<file path="src/rtl/multicycle_sequencer.sv">
// multicycle_sequencer
//   Multi-cycle control FSM for the single-datapath RISC core. Each instruction
//   runs FETCH -> DECODE -> EXEC -> [MUL_WAIT | MEM] -> WB. The FSM raises
//   per-phase enable strobes. Illegal encodings and multiplier hangs go to a
//   sticky HALT state, which only reset can leave.
//
// Ports
//   clk, rst                 clock (rising edge), async active-low reset
//   opcode, fn_code          instruction fields taken from the IR
//   imem_ack, dmem_ack       instruction / data memory handshakes
//   mul_done                 multiplier result valid
//   branch_taken             condition evaluation, sampled in EXEC
//   imem_req, ir_write       fetch request and IR load strobe
//   mul_start                one-cycle multiplier kick
//   dmem_read, dmem_write    data memory request, held until dmem_ack
//   reg_write_en, pc_write   writeback strobes
//   pc_src                   0 = PC+1, 1 = branch/call/return target
//   illegal_instr            sticky flag for an illegal encoding
//   mul_timeout              sticky flag for a multiplier timeout
//   state                    current FSM state (debug)
//   instr_count              retired-instruction counter (wraps)

module multicycle_sequencer #(
  parameter int MUL_TIMEOUT = 16,   // 2..255
  parameter int CNT_W       = 16
) (
  input  logic             clk,
  input  logic             rst,
  input  logic [3:0]       opcode,
  input  logic [3:0]       fn_code,
  input  logic             imem_ack,
  input  logic             dmem_ack,
  input  logic             mul_done,
  input  logic             branch_taken,
  output logic             imem_req,
  output logic             ir_write,
  output logic             mul_start,
  output logic             dmem_read,
  output logic             dmem_write,
  output logic             reg_write_en,
  output logic             pc_write,
  output logic             pc_src,
  output logic             illegal_instr,
  output logic             mul_timeout,
  output logic [2:0]       state,
  output logic [CNT_W-1:0] instr_count
);

  typedef enum logic [2:0] {
    S_FETCH    = 3'd0,
    S_DECODE   = 3'd1,
    S_EXEC     = 3'd2,
    S_MUL_WAIT = 3'd3,
    S_MEM      = 3'd4,
    S_WB       = 3'd5,
    S_HALT     = 3'd7
  } state_e;

  typedef enum logic [3:0] {
    C_ALU   = 4'd0,
    C_MUL   = 4'd1,
    C_LOAD  = 4'd2,
    C_STORE = 4'd3,
    C_JMP   = 4'd4,
    C_BCOND = 4'd5,
    C_CALL  = 4'd6,
    C_RET   = 4'd7,
    C_ILL   = 4'd8
  } cls_e;

  localparam logic [7:0] WAIT_LAST = 8'(MUL_TIMEOUT - 1);

  state_e     cur, nxt;
  cls_e       cls_d, cls_q;
  logic [7:0] wcnt;
  logic       mul_expire;

  assign state = cur;

  // The expiry cycle is the one where the counter shows MUL_TIMEOUT-1. That
  // gives exactly MUL_TIMEOUT MUL_WAIT cycles before the trap.
  assign mul_expire = (cur == S_MUL_WAIT) && (wcnt == WAIT_LAST);

  // Instruction class decode. The IR is stable from DECODE onward, so the
  // class is captured once in DECODE. Later phases then do not depend on the
  // IR contents.
  always_comb begin
    cls_d = C_ILL;
    case (opcode)
      4'd0: begin
        if (fn_code == 4'd1 || fn_code == 4'd2)
          cls_d = C_MUL;
        else if (fn_code == 4'd0 || (fn_code >= 4'd3 && fn_code <= 4'd5))
          cls_d = C_ALU;
      end
      4'd1:    if (fn_code <= 4'd1) cls_d = C_ALU;
      4'd2,
      4'd3:    if (fn_code <= 4'd2) cls_d = C_ALU;
      4'd4:    cls_d = C_LOAD;
      4'd5:    cls_d = C_STORE;
      4'd6:    if (fn_code <= 4'd1) cls_d = C_JMP;
      4'd7:    if (fn_code <= 4'd7) cls_d = C_BCOND;
      4'd8: begin
        if (fn_code == 4'd0)      cls_d = C_CALL;
        else if (fn_code == 4'd1) cls_d = C_RET;
      end
      default: cls_d = C_ILL;
    endcase
  end

  // State register
  always_ff @(posedge clk or negedge rst) begin
    if (!rst) cur <= S_FETCH;
    else      cur <= nxt;
  end

  // Next state and strobes
  always_comb begin
    nxt          = cur;
    imem_req     = 1'b0;
    ir_write     = 1'b0;
    mul_start    = 1'b0;
    dmem_read    = 1'b0;
    dmem_write   = 1'b0;
    reg_write_en = 1'b0;
    pc_write     = 1'b0;
    case (cur)
      S_FETCH: begin
        // State sits at FETCH while reset is low. Gate the request so the
        // memory sees nothing until reset is released.
        imem_req = rst;
        ir_write = rst & imem_ack;
        if (imem_ack) nxt = S_DECODE;
      end
      S_DECODE: nxt = (cls_d == C_ILL) ? S_HALT : S_EXEC;
      S_EXEC: begin
        mul_start = (cls_q == C_MUL);
        case (cls_q)
          C_MUL:           nxt = S_MUL_WAIT;
          C_LOAD, C_STORE: nxt = S_MEM;
          default:         nxt = S_WB;
        endcase
      end
      S_MUL_WAIT: begin
        // A result arriving in the expiry cycle still counts as a result.
        if (mul_done)        nxt = S_WB;
        else if (mul_expire) nxt = S_HALT;
      end
      S_MEM: begin
        dmem_read  = (cls_q == C_LOAD);
        dmem_write = (cls_q == C_STORE);
        if (dmem_ack) nxt = S_WB;
      end
      S_WB: begin
        pc_write     = 1'b1;
        reg_write_en = (cls_q == C_ALU) || (cls_q == C_MUL) ||
                       (cls_q == C_LOAD) || (cls_q == C_CALL);
        nxt          = S_FETCH;
      end
      S_HALT:  nxt = S_HALT;
      default: nxt = S_HALT;  // the unused encoding 6 traps
    endcase
  end

  // Per-instruction context, sticky flags and the retire counter
  always_ff @(posedge clk or negedge rst) begin
    if (!rst) begin
      cls_q         <= C_ALU;
      wcnt          <= '0;
      pc_src        <= 1'b0;
      illegal_instr <= 1'b0;
      mul_timeout   <= 1'b0;
      instr_count   <= '0;
    end else begin
      case (cur)
        S_DECODE: begin
          cls_q <= cls_d;
          if (cls_d == C_ILL) illegal_instr <= 1'b1;
        end
        S_EXEC: begin
          wcnt <= '0;
          case (cls_q)
            C_JMP, C_CALL, C_RET: pc_src <= 1'b1;
            C_BCOND:              pc_src <= branch_taken;
            default:              pc_src <= 1'b0;
          endcase
        end
        S_MUL_WAIT: begin
          wcnt <= wcnt + 8'd1;
          if (mul_expire && !mul_done) mul_timeout <= 1'b1;
        end
        S_WB: instr_count <= instr_count + 1'b1;
        default: ;
      endcase
    end
  end

endmodule

</file>
<file path="config.mk">
export PLATFORM = ihp-sg13g2
export DESIGN_NAME = multicycle_sequencer
export DESIGN_NICKNAME = d
export VERILOG_FILES = /design/src/rtl/multicycle_sequencer.sv
export SDC_FILE = /design/constraint.sdc
export NUM_CORES = 1
export LEC_CHECK = 0
export ABC_AREA = 1
export BUFFER_PORTS_ARGS = -buffer_cell sg13g2_buf_1
export CAP_MARGIN = 20
export CORE_MARGIN = 20
export CORE_UTILIZATION = 54
export CTS_CLUSTER_DIAMETER = 200
export DETAILED_ROUTE_END_ITERATION = 16
export PLACE_DENSITY = 0.83
export REMOVE_ABC_BUFFERS = 1
export SYNTH_ARGS = -nofsm -noshare
export SYNTH_HDL_FRONTEND = slang
export SYNTH_SLANG_ARGS = --single-unit
</file>
<file path="constraint.sdc">
create_clock -name clk -period 1.4 [get_ports clk]
set_input_delay 0.14 -clock clk [delete_from_list [all_inputs] [get_ports clk]]
set_output_delay 0.14 -clock clk [all_outputs]
set_load 0.01 [all_outputs]
</file>
==> results.json <==
{
  "holdPathEnd": "pc_src$_DFFE_PN0P_",
  "final_nets": 289,
  "cp-startpoint": "instr_count[0]$_DFFE_PN0P_",
  "cp_top_family": "simple AND/OR/NAND/NOR gates",
  "drv_fanout": 0,
  "regArea_um2": 1673,
  "dr_wl_metal4_um": 90,
  "syn_area_um2": 3144,
  "root_buffer": "buf_4",
  "synth_cell_types": 25,
  "holdCritStartpoint": "branch_taken",
  "synth_seq_area_share": 0.5297,
  "drtIter0Drc": 78,
  "critPathCaptureType": "register",
  "grt_pass1_wl_um": 9381,
  "power_density_nw_per_um2": 796.6,
  "holdBufCountCts": 0,
  "grt_overflow": 0,
  "finalSetupTns_ns": 0,
  "worst_slack_ns": 0.03005,
  "max_slew_margin": 0.8964,
  "synthCells": 205,
  "ant_nets": 0,
  "finalCritPeriodShare": 0.9785,
  "cp_slowest_cell": "nor3_2",
  "r2r-end": "instr_count[15]$_DFFE_PN0P_",
  "worstSkewPairLatency_ns": 0.22,
  "status": "completed",
  "cts_tree": "done",
  "dp_slack_ns": 0.1062,
  "grt_antenna_before_repair": 0,
  "numClockSinks": 34,
  "critPathMaxStageDelay_ns": 0.22,
  "ys_warn_count": 1,
  "firstDrtPassIters": 4,
  "wl_metal2_um": 3476,
  "fillers": 274,
  "p_total_mw": 3.011,
  "p_leak_nw": 120.1,
  "dp.cells": 257,
  "cpMostUsedCell": "nor3_2",
  "die_area_um2": 13530,
  "hold_path_depth": 3,
  "cts_buffer_depth": 2,
  "slew_viol_final": 0,
  "track_usage": 0.06204,
  "vdd_drop_max_mv": 5.812,
  "clock_skew_ns": 0.005455,
  "ys_seq_elements": 34,
  "crit_chain": "nand2_2, nor3_2, nand4_1, nor3_2, nand3_1, nor3_2, nand3_1, xnor2_1",
  "grt_max_degree": 9,
  "die_x_um": 116.3,
  "rows": 19,
  "final_cells": 279,
  "tightest_slew_ns": 0.2598,
  "startpoint_type": "register",
  "crit_fanout": 5,
  "fmax_ghz": 0.7300,
  "hold_path.class": "input port to register",
  "critPathRequiredTime_ns": 1.50,
  "hold_viol": 0,
  "numCtsBuffers": 9,
  "coreArea_um2": 5447,
  "cp.arrival_ns": 1.47,
  "design.portCount": 43,
  "vias_per_cell": 5.527,
  "r2r_slack_ns": 0.03,
  "nWellTaps": 0,
  "crit_buf_inv": 0,
  "cap_violations": 0,
  "r2r_cells": 8,
  "htreeDepth": 3,
  "io_buffers": 42,
  "wl_per_cell_um": 21.16,
  "multi_input_area_um2": 1283,
  "route.metal3.wl_um": 2337,
  "wirelength_um": 5904,
  "final_cell_mix": "buf_1 (57), inv_1 (42), nor2_1 (32), dfrbpq_1 (30), a21oi_1 (15)",
  "timing.rr.start": "instr_count[0]$_DFFE_PN0P_",
  "vias": 1542,
  "area_growth_pct": 20.20,
  "critPathKind": "register to register",
  "rsz0062_at_grt": "yes",
  "drive_gt1_frac": 0.08961,
  "dp_hpwl_um": 4786,
  "highest_layer": "Metal4",
  "finalSetupViolCount": 0,
  "gp_congestion": 0.5293,
  "die_h_um": 116.3,
  "clk_pin_slew_ns": 0.04,
  "remaining_drc_errors": 0,
  "initial_core_util": 0.5773,
  "syn_avg_cell_area_um2": 15.34,
  "grt_pass1_vias": 1559,
  "antenna_cells": 0,
  "final_common_cell": "buf_1",
  "fin_crit_ns": 1.370
}
-- stage by stage --
| stage | hold slack, ns | utilization | area [µm²] |
|---|---|---|---|
| 6_report | 0.1496 | 0.6939 | 3779 |
| 2_1_floorplan | 0.2370 | - | 3144 |
| 5_1_grt | 0.1337 | 0.6939 | 3779 |
| 4_1_cts | 0.1467 | 0.6799 | 3703 |
| 3_3_place_gp | 0.2719 | 0.6499 | 3540 |
| 3_5_place_dp | 0.2741 | 0.6499 | 3540 |
-- power by group --
group	switching (mW)	total [mW]	internal, mW
sequential	0.120	1.78	1.66
clock	0.227	0.475	0.248
combinational	0.473	0.752	0.280
total	0.821	3.01	2.19
-- metal layers --
metal	GRT usage	vias up
Metal1	-	849
Metal2	0.1686	669
Metal3	0.08958	24
Metal5	0	-
Metal4	0	0
-- area by class of cell --
cell class              instances  area share
clock inverters                 6    0.008641
clock buffers                   9     0.03457
inverters                      38     0.05665
multi-input cells             133      0.3394
flip-flops and latches         34      0.4426
repair buffers                 59      0.1181
-- cells in the mapped netlist --
cell type / instances / share of area
nor3_1: 11 / 0.032
nor4_1: 3 / 0.010
o21ai_1: 9 / 0.026
or3_1: 1 / 0.0040
xnor2_1: 6 / 0.028
a221oi_1: 4 / 0.018
nand2_2: 1 / 0.0035
a21oi_1: 15 / 0.043
a21o_1: 1 / 0.0040
nand3_1: 10 / 0.029
a22oi_1: 3 / 0.010
and3_1: 3 / 0.012
xor2_1: 4 / 0.018
nor2_2: 1 / 0.0035
nand2b_1: 5 / 0.014
nand4_1: 4 / 0.014
nor3_2: 3 / 0.016
nand2_1: 12 / 0.028
nor2b_1: 4 / 0.012
inv_1: 36 / 0.062
dfrbpq_1: 34 / 0.53
inv_4: 1 / 0.0035
inv_2: 1 / 0.0023
nor2_1: 32 / 0.074
and2_1: 1 / 0.0029
-- timing repair --
item                                    CTS  global route
endpoints found under the setup margin    0             5
gates resized for setup                   0             7
endpoints found under the hold margin     0             0
setup buffers                             0             7
-- kinds of logic (layout without fill, tap and decap cells) --
logic type                count (synthesis)  after routing  share of synthesized area
DFF                                      34             34                     0.5297
AOI/OAI and AO/OA                        32             32                     0.1021
and+or+nand+nor                          91             91                     0.2539
xor gates and xnor gates                 10             10                    0.04616
buffers and inverters                    38            112                    0.06809
-- worst min-delay path: cells and delay by family --
kind	cells	cell delay, ns
compound gates	1	0.08
buf+inv	1	0.05
simple gates	1	0.04
-- how the worst max path moves through the flow --
stage,to,slack [ns],cells after the start
2_1_floorplan,instr_count[15]$_DFFE_PN0P_,0.09,8
3_3_place_gp,instr_count[15]$_DFFE_PN0P_,0.17,8
3_5_place_dp,instr_count[15]$_DFFE_PN0P_,0.11,8
4_1_cts,mul_start,0.08,7
5_1_grt,instr_count[15]$_DFFE_PN0P_,-0.04,8
6_report,instr_count[15]$_DFFE_PN0P_,0.03,8
-- state kept, by name, summed over array words and instances, names as in the netlist --
signal,cells
state,3
cls_q,4
pc_src,1
wcnt,8
mul_timeout,1
illegal_instr,1
instr_count,16
Power figures use the tool's default switching activity.
